===== src/rtl/input_channel_buffer_pkg.sv =====
// Shared flit/buffer parameters, types and pointer helper for input_channel_buffer.
// Optional feature macro: PARITY_CHECK_EN (per-entry even-parity storage and head check).
`ifndef FLIT_WIDTH
`define FLIT_WIDTH 16
`endif
`ifndef BUFFERSIZE
`define BUFFERSIZE 4
`endif
`ifndef BUFFERSIZE_WIDTH
`define BUFFERSIZE_WIDTH 3
`endif
`ifndef HEAD
`define HEAD 2'b10
`endif
`ifndef BODY
`define BODY 2'b11
`endif
`ifndef TAIL
`define TAIL 2'b01
`endif

package input_channel_buffer_pkg;

  localparam int FLIT_W = `FLIT_WIDTH;
  localparam int DEPTH  = `BUFFERSIZE;
  localparam int CNT_W  = `BUFFERSIZE_WIDTH;
  localparam int PTR_W  = (DEPTH > 1) ? $clog2(DEPTH) : 1;

  typedef enum logic [1:0] {
    FLIT_TAIL = `TAIL,
    FLIT_BODY = `BODY,
    FLIT_HEAD = `HEAD
  } flit_type_e;

  typedef logic [FLIT_W-1:0] flit_t;

  // Explicit wrap keeps non-power-of-two depths inside the storage range.
  function automatic logic [PTR_W-1:0] next_ptr(input logic [PTR_W-1:0] ptr);
    return (ptr == PTR_W'(DEPTH - 1)) ? '0 : ptr + 1'b1;
  endfunction

endpackage


===== src/rtl/input_channel_buffer_ram.sv =====
// Flit storage for input_channel_buffer: one synchronous write port, one asynchronous read port.
module buffer_ram #(
  parameter int WIDTH  = 16,
  parameter int DEPTH  = 4,
  parameter int ADDR_W = 2
) (
  input  logic              CLK,
  input  logic              write_en,
  input  logic [ADDR_W-1:0] write_addr,
  input  logic [WIDTH-1:0]  write_data,
  input  logic [ADDR_W-1:0] read_addr,
  output logic [WIDTH-1:0]  read_data
);

  logic [WIDTH-1:0] mem [DEPTH];

  always_ff @(posedge CLK) begin
    if (write_en) mem[write_addr] <= write_data;
  end

  assign read_data = mem[read_addr];

endmodule


===== src/rtl/input_channel_buffer.sv =====
// Router input-channel FIFO with first-word-fall-through head, credit count and sticky error flags.
// Optional feature macro: PARITY_CHECK_EN.
module input_channel_buffer
  import input_channel_buffer_pkg::*;
#(
  parameter int P_LOCAL_ID      = 0,
  parameter int P_LOCAL_CHANNEL = 0
) (
  input  logic              CLK,
  input  logic              RST,
  input  logic              command_write,
  input  logic [FLIT_W-1:0] data_in,
  input  logic              data_in_parity,
  input  logic              command_read,
  output logic [FLIT_W-1:0] data_out,
  output logic [CNT_W-1:0]  buffer_credits_local,
  output logic              error_ecc,
  output logic              overflow,
  output logic              underflow
);

`ifdef PARITY_CHECK_EN
  localparam int ENTRY_W = FLIT_W + 1;
`else
  localparam int ENTRY_W = FLIT_W;
`endif

  logic [PTR_W-1:0]   wr_ptr;
  logic [PTR_W-1:0]   rd_ptr;
  logic [CNT_W-1:0]   count;
  logic [ENTRY_W-1:0] wr_entry;
  logic [ENTRY_W-1:0] rd_entry;
  logic               empty;
  logic               full;
  logic               wr_accept;
  logic               rd_accept;

  assign empty     = (count == '0);
  assign full      = (count == CNT_W'(DEPTH));
  assign rd_accept = command_read && !empty;
  // A full buffer still takes a write when the head is popped in the same cycle.
  assign wr_accept = command_write && (!full || command_read);

  always_ff @(posedge CLK or posedge RST) begin
    if (RST) begin
      wr_ptr               <= '0;
      rd_ptr               <= '0;
      count                <= '0;
      buffer_credits_local <= CNT_W'(DEPTH);
      overflow             <= 1'b0;
      underflow            <= 1'b0;
    end else begin
      if (wr_accept) wr_ptr <= next_ptr(wr_ptr);
      if (rd_accept) rd_ptr <= next_ptr(rd_ptr);
      if (wr_accept != rd_accept) begin
        count                <= wr_accept ? count + 1'b1 : count - 1'b1;
        buffer_credits_local <= wr_accept ? buffer_credits_local - 1'b1
                                          : buffer_credits_local + 1'b1;
      end
      if (command_write && full && !command_read) overflow <= 1'b1;
      if (command_read && empty) underflow <= 1'b1;
    end
  end

  buffer_ram #(
    .WIDTH (ENTRY_W),
    .DEPTH (DEPTH),
    .ADDR_W(PTR_W)
  ) u_buffer_ram (
    .CLK       (CLK),
    .write_en  (wr_accept),
    .write_addr(wr_ptr),
    .write_data(wr_entry),
    .read_addr (rd_ptr),
    .read_data (rd_entry)
  );

  assign data_out = empty ? '0 : rd_entry[FLIT_W-1:0];

`ifdef PARITY_CHECK_EN
  assign wr_entry  = {data_in_parity, data_in};
  assign error_ecc = !empty && (rd_entry[FLIT_W] != ^rd_entry[FLIT_W-1:0]);
`else
  logic unused_parity;
  assign unused_parity = data_in_parity;
  assign wr_entry      = data_in;
  assign error_ecc     = 1'b0;
`endif

  always_ff @(posedge CLK) begin
    if (!RST) begin
      assert (count <= CNT_W'(DEPTH))
        else $error("router %0d channel %0d: occupancy %0d exceeds depth",
                    P_LOCAL_ID, P_LOCAL_CHANNEL, count);
    end
  end

endmodule

===== config.mk =====
export PLATFORM = asap7
export DESIGN_NAME = input_channel_buffer
export DESIGN_NICKNAME = d
export VERILOG_FILES = /design/src/rtl/input_channel_buffer_pkg.sv /design/src/rtl/input_channel_buffer_ram.sv /design/src/rtl/input_channel_buffer.sv
export SDC_FILE = /design/constraint.sdc
export NUM_CORES = 1
export LEC_CHECK = 0
export ABC_CLOCK_PERIOD_IN_PS = 440
export BUFFER_PORTS_ARGS = -buffer_cell BUFx2_ASAP7_75t_R
export CORE_ASPECT_RATIO = 1.1
export CORE_MARGIN = 0.75
export CORE_UTILIZATION = 59
export CORNER = WC
export CTS_CLUSTER_SIZE = 30
export DETAILED_ROUTE_END_ITERATION = 10
export HOLD_SLACK_MARGIN = 6.0
export MAX_ROUTING_LAYER = M5
export PLACE_DENSITY = 0.81
export SETUP_SLACK_MARGIN = 50.0
export SYNTH_ARGS = -nofsm -noshare
export SYNTH_HDL_FRONTEND = slang
export SYNTH_HIERARCHICAL = 1
export SYNTH_MINIMUM_KEEP_SIZE = 0
export SYNTH_SLANG_ARGS = --single-unit

===== constraint.sdc =====
# times in ps, capacitances in fF
create_clock -name CLK -period 440 [get_ports CLK]
set_input_delay 44 -clock CLK [delete_from_list [all_inputs] [get_ports CLK]]
set_output_delay 44 -clock CLK [all_outputs]
set_load 10 [all_outputs]

# Word-level counts from Yosys, hierarchy flattened
# Memories as Yosys holds them, arrays and structs flattened.
# Index checks and enable logic that the tools add are counted.
# W data, S select, Z words.
# word_totals
regBits	12
latchBits	0
ram_bits	64
romBits	0
inputBits	21
output_inout_bits	22
wordCells	34
n_memories	1
# mem_list
name	depth	width	read_ports	rd_ports_with_merged_regs	wr	line	rtl
u_buffer_ram.mem	4	16	1	0	1	input_channel_buffer_ram.sv:15	logic [WIDTH-1:0] mem [DEPTH];
# op_classes
addsub	6
mul	0
n_div	0
n_lt_le_gt_ge	0
n_eq_ne	4
shifts	0
muxes	7
bitwise_logic	0
n_reduce_logical	10
# op_table
operator	count
$mux W16	1
$add A3 B1 Y3 const B	2
$mux W3	2
$sub A3 B1 Y3 const B	2
$logic_and A1 B1 Y1	5
$add A2 B1 Y2 const B	2
$eq A2 B2 Y1 const B	2
$mux W2	2
$eq A3 B3 Y1 const B	1
$logic_not A1 Y1	3
$logic_not A3 Y1	1
$mux W1	2
$logic_or A1 B1 Y1	1
$ne A1 B1 Y1	1

# Depth between registers and ports, before layout
# Gate-level depths: netlist of run 1.
# depth
word_depth	6
depth_mapped	9
ltp_nobuf	6

# Cells and area by module
# The synthesis of run 1 kept the hierarchy.
# modules_own_cells
module	instances	cells_each	area_per_inst_um2	seq_area_each_um2
buffer_ram	1	356	44.542	18.662
input_channel_buffer	1	102	12.860	4.549

# Least setup slack after synthesis of run 1
# Ideal clock, no wire load.
# synth_path
path_kind	flip-flop to flip-flop
start	reg count[2]
end	mem u_buffer_ram.mem[1][10]
setup_ps	28.2
t_arrival_ps	387.0
required_time_ps	411.8
setup_slack_ps	24.8
stages_incl_launch_ff	10
n_path_buf	3
synth_period_minus_slack_ps	415.2
cell_sequence	DFFASRHQNx1 > BUFx6f > OR2x2 > OAI21x1 > INVx3 > BUFx6f > NAND2x2 > BUFx3 > OR3x1 > OA21x2
# synth_between
elab_chain_cells	6
# synth_lines
item	line	rtl
from (decl)	input_channel_buffer.sv:30	logic [CNT_W-1:0] count;
from (signal assigned)	input_channel_buffer.sv:56	count <= wr_accept ? count + 1'b1 : count - 1'b1;
$eq A3 B3 Y1	input_channel_buffer.sv:39	assign full = (count == CNT_W'(DEPTH));
$logic_not A1 Y1	input_channel_buffer.sv:42	assign wr_accept = command_write && (!full || command_read);
$logic_or A1 B1 Y1	input_channel_buffer.sv:42	
$logic_and A1 B1 Y1	input_channel_buffer.sv:42	
named net wr_accept	input_channel_buffer.sv:35	logic wr_accept;
$mux W1	input_channel_buffer_ram.sv:18	if (write_en) mem[write_addr] <= write_data;
$mux W1 (implied by the code)	input_channel_buffer_ram.sv:18	
to (decl)	input_channel_buffer_ram.sv:15	
# The timed path passes the listed nets, and every way through them passes these cells.

# Worst setup path after layout of run 1
# layout_path
start	reg rd_ptr[1]
end	out data_out[6]
# layout_between
elab_chain_cells	2
# layout_lines
item	line	rtl
from (decl)	input_channel_buffer.sv:29	logic [PTR_W-1:0] rd_ptr;
from (signal assigned)	input_channel_buffer.sv:54	if (rd_accept) rd_ptr <= next_ptr(rd_ptr);
$mem_v2 Z4 W16	n/a	
named net rd_entry[6]	input_channel_buffer.sv:32	logic [ENTRY_W-1:0] rd_entry;
$mux W16	input_channel_buffer.sv:78	assign data_out = empty ? '0 : rd_entry[FLIT_W-1:0];
to (decl)	input_channel_buffer.sv:15	output logic [FLIT_W-1:0] data_out,
# The timed path passes the listed nets, and every way through them passes these cells.

==> reports/metrics.csv, run 1 <==
stage;metric;value;unit
sta;hold_viol;0;
floorplan;ioPinCount;43;
layout;drive_above_1_share;47.8;%
critical_path;critPathSlowestCell;DFFASRHQNx1;
detailed_routing;detail_route.iter0.violations;102;
critical_path;path_max_fanout;7;
synth;ys_warn_count;33;
placement;portBuffers;40;
sta;drv_slew;0;
synth;yosys.area.top_type;DFFHQNx1;
sta;finalWorstSetupSlack;-77.5;ps
power;p_per_area;17400;mW/mm^2
cts;htree_levels;3;
critical_path;critPathBufInv;4;
sta;worst_pin_slew;189;ps
sta;clock_skew;12.3;ps
cts;clk_path_buf_depth;2;
floorplan;fp-row-count;38;
critical_path;start_kind;register;
sta;rsz0062_at_grt;yes;
grt;overflow;0;
sta;min_period;518;ps
detailed_routing;routed_wirelength;1310;um
power;switching_power;0.530;mW
sta;finalSetupViolations;16;
synth;syn_area_per_cell;0.125;um^2
detailed_routing;wire_per_inst;1.97;um
power;peakVddDrop;7.48;mV
power;p_clk_share;6.9;%
layout;nFillCells;388;
placement;dp_hpwl;715;um
sta;fin_crit_sh;118;%
detailed_routing;drc_errors;0;
power;p_seq_share;27.7;%
status;outcome;finished with violations;
sta;slew_headroom;41.0;%
floorplan;die_w;10.9;um
floorplan;die_h;11.8;um
cts;cts_tree;built;
synth;synth-compound-area-share;21.9;%
power;p_leak;874;nW
detailed_routing;via_count;4605;
critical_path;path_class;register to output pin;
sta;setup_tns;-1207;ps
placement;pre_cts_ws;12.5;ps
grt;grt_usage;15.8;%
cts;root_buffer;BUFx2;
synth;synth.area.top_cells;DFFHQNx1, OA21x2, DFFASRHQNx1, AO21x1, NAND2x1;
hold_path;hold_path.class;input port to register;
grt;grt_pass1_vias;4205;
synth;synthAdderAreaFrac;0;%
critical_path;cp_cell_sequence;INVx3, BUFx6f, BUFx6f, OA211x2, AO21x1, AND2x2, BUFx6f;
cts;cts.clk_slew.worst_paths;61;ps
detailed_routing;drtPass1Iterations;4;
critical_path;cp_top_family;buffers and inverters;
synth;synth_comb_area_leader;simple AND/OR/NAND/NOR gates;
layout;nets;604;
grt;grt_max_degree;35;
power;p_comb_share;65.5;%
placement;gp_congestion;0.593;
status;violations;negative setup slack;
critical_path;rr_startpoint;count[2];
cts;clock_sinks;76;
hold_path;hp-start;data_in[4];
synth;netlist.area_leader.share;32.5;%
synth;ys_seq_area_share;40.4;%
critical_path;end_kind;output pin;
critical_path;crit_arrival;474;ps
sta;timing.hold.ws;19.5;ps
synth;yosys_register_bits;76;
synth;ys_types;33;
power;internal_power;0.749;mW
synth;syn_area;57.4;um^2
synth;netlist_instances;458;
cts;numCtsBuffers;9;
synth;synth_xor_area_share;1.96;%
floorplan;dieArea;129;um^2
detailed_routing;drtAntennaViolNets;0;
critical_path;crit_required;396;ps
critical_path;crit_top_cell;BUFx6f;
grt;grt_first_pass_wirelength;2000;um
critical_path;cpPeakStageDelay;111;ps
floorplan;start_util;59.5;%
layout;area_growth;28.2;%
layout;n_antenna_cell;0;
detailed_routing;viasPerCell;6.94;
run;maxCapViolCount;0;
floorplan;core;96.4;um^2
critical_path;r2r_setup_slack;17;ps
power;sw_frac_of_total;41.4;%
critical_path;startpoint;rd_ptr[1];
sta;fmax;1930;MHz
synth;synth-simple-area-share;23.8;%
cts;worstSkewPairLatency;101;ps
## logic make-up (layout without fill, tap and decap cells)
group,Yosys count,in the layout
flip-flops,76,76
XOR/XNOR,7,7
other,2,13
AO/OA/AOI/OAI,126,126
AND/OR/NAND/NOR,144,148
buffers and inverters,103,218
## cell usage in the layout, fill, tap and decap left out, drive strengths merged
master,netlist,final
BUF,36,150
INV,67,68
DFFHQN,64,64
AO21,53,53
OA21,48,48
NAND2,36,36
OR3,22,23
NOR2,22,22
AND2,20,20
AND4,19,19
OR4,18,18
OA211,17,17
DFFASRHQN,12,12
TIEHI,1,12
XNOR2,7,7
AND3,4,7
OAI21,5,5
AOI21,3,3
NAND3,1,1
OR2,1,1
AND5,1,1
TIELO,1,1
## layer usage
layer / vias to the layer above / GRT usage, % / routed length (um)
M1: 1764 / - / -
M2: 2437 / 26.1 / 444
M3: 355 / 26.6 / 673
M4: 49 / 2.86 / 156
M5: 0 / 2.94 / 31
M6: 0 / - / 0
M7: - / - / 0
## cell type report
type,count,area (um^2),area share (%)
clock buffer,15,1.27,1.72
clock inverter,1,0.0729,0.0990
inverter,67,3.12,4.24
multi-input combinational,281,28.8,39.1
sequential,76,23.2,31.5
tap,76,2.22,3.01
tie,13,0.569,0.773
timing repair buffer,135,14.3,19.5
## flip-flops by register name, indices dropped and copies added, names as in the netlist
signal,cells
buffer_credits_local,3
underflow,1
wr_ptr,2
count,3
u_buffer_ram/mem,64
overflow,1
rd_ptr,2
## power groups by stage
| stage | Clock (mW) | Combinational, mW | Sequential (mW) |
|---|---|---|---|
| after CTS | 0.0875 | 0.802 | 0.354 |
| final | 0.0878 | 0.838 | 0.354 |
| after floorplan | 0 | 0.612 | 0.356 |
| after global placement | 0 | 0.676 | 0.362 |
| after detailed placement | 0 | 0.682 | 0.363 |
| after global routing | 0.0925 | 0.863 | 0.359 |
## synthesized netlist by cell type
cell type,number
TIEHIx1,1
INVx1,64
BUFx2,15
OR4x1,18
AND3x1,2
XNOR2x2,7
AND4x1,19
DFFHQNx1,64
OR3x1,21
OA21x2,48
INVx3,2
BUFx3,9
OAI21x1,5
OR2x2,1
NAND2x2,2
AND2x2,20
BUFx6f,10
AO21x1,43
DFFASRHQNx1,12
AO21x2,10
BUFx12f,1
OR3x2,1
AND3x4,2
NAND3x1,1
NOR2x1,21
BUFx4f,1
AOI21x1,3
NOR2x2,1
INVx2,1
AND5x1,1
NAND2x1,34
TIELOx1,1
OA211x2,17
## final timing paths
kind,endpoint,cells past startpoint
worst max-delay path,data_out[6],7
worst min-delay path,u_buffer_ram/mem[2][4],4
worst max register to register,u_buffer_ram/mem[3][3],9
worst min register to register,underflow,1
max in group asynchronous,buffer_credits_local[2],4
min in group asynchronous,overflow,4
## metrics by stage
stage / utilization, % / area [um^2] / total power, mW / cells
2_1_floorplan: - / 58.5 / 0.968 / 469
4_1_cts: 73.6 / 71.0 / 1.24 / 648
6_report: 76.3 / 73.6 / 1.28 / 664
3_5_place_dp: 64.1 / 61.8 / 1.05 / 569
5_1_grt: 76.3 / 73.6 / 1.31 / 664
3_3_place_gp: 64.1 / 61.8 / 1.04 / 569
## worst min-delay path, stage by stage
cell	delay (ps)
BUFx2	23
BUFx2	32
AND4x1	27
AO21x1	26
## repair_timing
action / CTS / global route
setup buffers: 24 / 11
resized for setup: 72 / 36
endpoints found under the setup margin: 81 / 75
hold buffers: 35 / 1
hold endpoints to repair: 45 / 1
pin swaps: 10 / 42
cloned: 4 / 4
Power figures use the tool's default switching activity.
==> inputs of run 2 (changes only) <==
--- a/config.mk
+++ b/config.mk
@@ -5,12 +5,13 @@
 export SDC_FILE = /design/constraint.sdc
 export NUM_CORES = 1
 export LEC_CHECK = 0
-export ABC_CLOCK_PERIOD_IN_PS = 440
+export ABC_CLOCK_PERIOD_IN_PS = 540
 export BUFFER_PORTS_ARGS = -buffer_cell BUFx2_ASAP7_75t_R
 export CORE_ASPECT_RATIO = 1.1
 export CORE_MARGIN = 0.75
 export CORE_UTILIZATION = 59
 export CORNER = WC
+export CTS_CLUSTER_DIAMETER = 15
 export CTS_CLUSTER_SIZE = 30
 export DETAILED_ROUTE_END_ITERATION = 10
 export HOLD_SLACK_MARGIN = 6.0
@@ -19,6 +20,4 @@
 export SETUP_SLACK_MARGIN = 50.0
 export SYNTH_ARGS = -nofsm -noshare
 export SYNTH_HDL_FRONTEND = slang
-export SYNTH_HIERARCHICAL = 1
-export SYNTH_MINIMUM_KEEP_SIZE = 0
 export SYNTH_SLANG_ARGS = --single-unit
==> constraint.sdc (replaced) <==
# times in ps, capacitances in fF
create_clock -name CLK -period 540 [get_ports CLK]
set_input_delay 54 -clock CLK [delete_from_list [all_inputs] [get_ports CLK]]
set_output_delay 54 -clock CLK [all_outputs]
set_load 10 [all_outputs]
==> reports/metrics.csv, run 2 <==
stage;metric;value;unit
layout;n_antenna_cell;0;
floorplan;ioPinCount;43;
synth;netlist_instances;451;
sta;fin_crit_sh;89.3;%
synth;syn_area_per_cell;0.125;um^2
grt;grt_usage;14.1;%
detailed_routing;detail_route.iter0.violations;80;
floorplan;die_h;11.8;um
grt;grt_pass1_vias;3887;
detailed_routing;routed_wirelength;1080;um
critical_path;crit_top_cell;BUFx6f;
sta;timing.hold.ws;22.0;ps
synth;yosys_register_bits;76;
floorplan;fp-row-count;37;
layout;final_common_cell;INVx1;
floorplan;die_w;10.8;um
grt;grt_first_pass_wirelength;1750;um
cts;clock_sinks;76;
cts;clk_path_buf_depth;2;
critical_path;crit_arrival;428;ps
critical_path;path_max_fanout;11;
synth;yosys.area.top_type;DFFHQNx1;
layout;drive_above_1_share;39.7;%
grt;grt_max_degree;52;
hold_path;hold_path.class;input port to register;
detailed_routing;viasPerCell;7.01;
cts;htree_levels;3;
power;peakVddDrop;4.64;mV
synth;netlist.area_leader.share;33.1;%
sta;fmax;2070;MHz
cts;root_buffer;BUFx2;
placement;portBuffers;40;
detailed_routing;wire_per_inst;1.82;um
critical_path;crit_required;486;ps
power;p_per_area;14100;mW/mm^2
sta;hold_viol;0;
placement;dp_hpwl;641;um
layout;mostFrequentLayoutCells;INVx1, DFFHQNx1, BUFx2;
sta;rsz0062_at_grt;yes;
layout;multi_input_comb_area;26.1;um^2
detailed_routing;drc_errors;0;
sta;worst_pin_slew;231;ps
layout;nets;532;
synth;ys_types;31;
detailed_routing;via_count;4133;
layout;seq_area;23.2;um^2
synth;ys_seq_area_share;41.1;%
critical_path;path_class;register to output pin;
cts;numCtsBuffers;9;
cts;cts_tree;built;
grt;overflow;0;
cts;cts.clk_slew.worst_paths;61;ps
placement;gp_congestion;0.583;
synth;ys_warn_count;1;
sta;min_period;482;ps
critical_path;cpPeakStageDelay;100;ps
detailed_routing;drtAntennaViolNets;0;
layout;top_register;u_buffer_ram.mem;
layout;nFillCells;514;
synth;synth_ff_type;DFFHQNx1;
synth;synth.area.top_cells;DFFHQNx1, DFFASRHQNx1, AND3x1, OA211x2, OA21x2;
layout;largest_reg_flops;64;
sta;drv_slew;0;
cts;worstSkewPairLatency;101;ps
sta;setup_tns;0;ps
status;outcome;complete, no violations;
synth;yosysMostFrequentCell;INVx1;
layout;area_growth;15.0;%
sta;slew_headroom;27.8;%
critical_path;cp_cell_sequence;BUFx6f, BUFx6f, NAND2x1, OA211x2, OA21x2, BUFx4f;
floorplan;dieArea;127;um^2
run;maxCapViolCount;0;
synth;ys_async_sr_fraction;15.8;%
synth;yosys-top-cells-count;INVx1, DFFHQNx1, AND3x1, NAND2x1, OA211x2;
floorplan;start_util;60.8;%
floorplan;core;92.8;um^2
critical_path;end_kind;output pin;
synth;syn_area;56.4;um^2
sta;finalSetupViolations;0;
layout;reg_top3;u_buffer_ram.mem: 64 flops, buffer_credits_local: 3 flops, count: 3 flops;
critical_path;start_kind;register;
sta;clock_skew;9.21;ps
critical_path;critPathSlowestCell;DFFASRHQNx1;
power;p_leak;735;nW
detailed_routing;drtPass1Iterations;4;
==> run 2: cell types whose count changed in the layout (fill, tap and decap cells not counted), sizes merged, moves of 3 or more <==
cell / previous run / this run
BUF: 150 / 86
AND3: 7 / 49
AND2: 20 / 2
AND4: 19 / 1
NOR2: 22 / 4
OA211: 17 / 35
OR3: 23 / 6
INV: 68 / 82
OA21: 48 / 34
NAND2: 36 / 40
AOI21: 3 / 0
==> run 2: through the flow <==
step	setup WS (ps)	total power, mW	cell area [um^2]	utilization, %	std cells
4_1_cts	46.0	0.882	63.6	68.5	588
2_1_floorplan	140	0.713	56.9	-	462
5_1_grt	36.1	0.943	64.9	69.9	590
6_report	57.8	0.914	64.9	69.9	590
3_5_place_dp	90.3	0.764	59.4	64.0	551
3_3_place_gp	96.4	0.760	59.4	64.0	551
==> run 2: cell families after synthesis <==
kind of cell	count (synthesis)	synth area share, %
simple gates	127	21.0
compound gates	124	23.1
buf+inv	114	12.4
flops	76	41.1
xor+xnor	8	2.27
other cells	2	0.155
==> run 2: metal layers <==
layer | vias to the layer above | wire length (um) | GRT usage [%]
M1 | 1610 | - | -
M5 | 0 | 31 | 3.43
M3 | 266 | 534 | 21.5
M6 | 0 | 0 | -
M7 | - | 0 | -
M4 | 37 | 109 | 2.62
M2 | 2220 | 399 | 25.4
==> run 2: worst max-delay path, delay by kind of cell (launching register included) <==
| kind | cells | cell delay (ps) |
|---|---|---|
| buffers and inverters | 3 | 117 |
| AND/OR/NAND/NOR | 1 | 16 |
| flip-flops | 1 | 100 |
| AO/OA/AOI/OAI | 2 | 92 |
==> run 2: final timing paths <==
| path | startpoint | to | slack (ps) | depth (start not counted) |
|---|---|---|---|---|
| max in group asynchronous | RST | buffer_credits_local[2] | 416 | 4 |
| min in group asynchronous | RST | underflow | 36 | 4 |
| worst max-delay path | rd_ptr[0] | data_out[9] | 58 | 6 |
| worst max register to register | count[1] | u_buffer_ram.mem[0][4] | 77 | 5 |
| worst min register to register | overflow | overflow | 78 | 1 |
| worst min-delay path | command_read | overflow | 22 | 4 |
==> run 2: area by class of cell <==
type / count / share of cell area, %
multi-input cells: 259 / 40.3
flip-flops and latches: 76 / 35.8
repair buffers: 74 / 11.3
inverters: 78 / 5.28
well taps: 74 / 3.33
clock buffers: 12 / 2.67
tie cells: 13 / 0.876
clock inverters: 4 / 0.449
==> run 2: where the power goes <==
part / total [mW] / internal, mW / switching (mW)
combinational: 0.534 / 0.245 / 0.289
sequential: 0.281 / 0.244 / 0.0366
clock: 0.0990 / 0.0508 / 0.0481
==> run 2: repair_timing <==
action	4_1_cts	5_1_grt
endpoints found under the hold margin	60	12
setup endpoints to repair	16	16
gates cloned	2	0
gates resized for setup	30	31
hold buffers	18	2
setup buffers	1	0
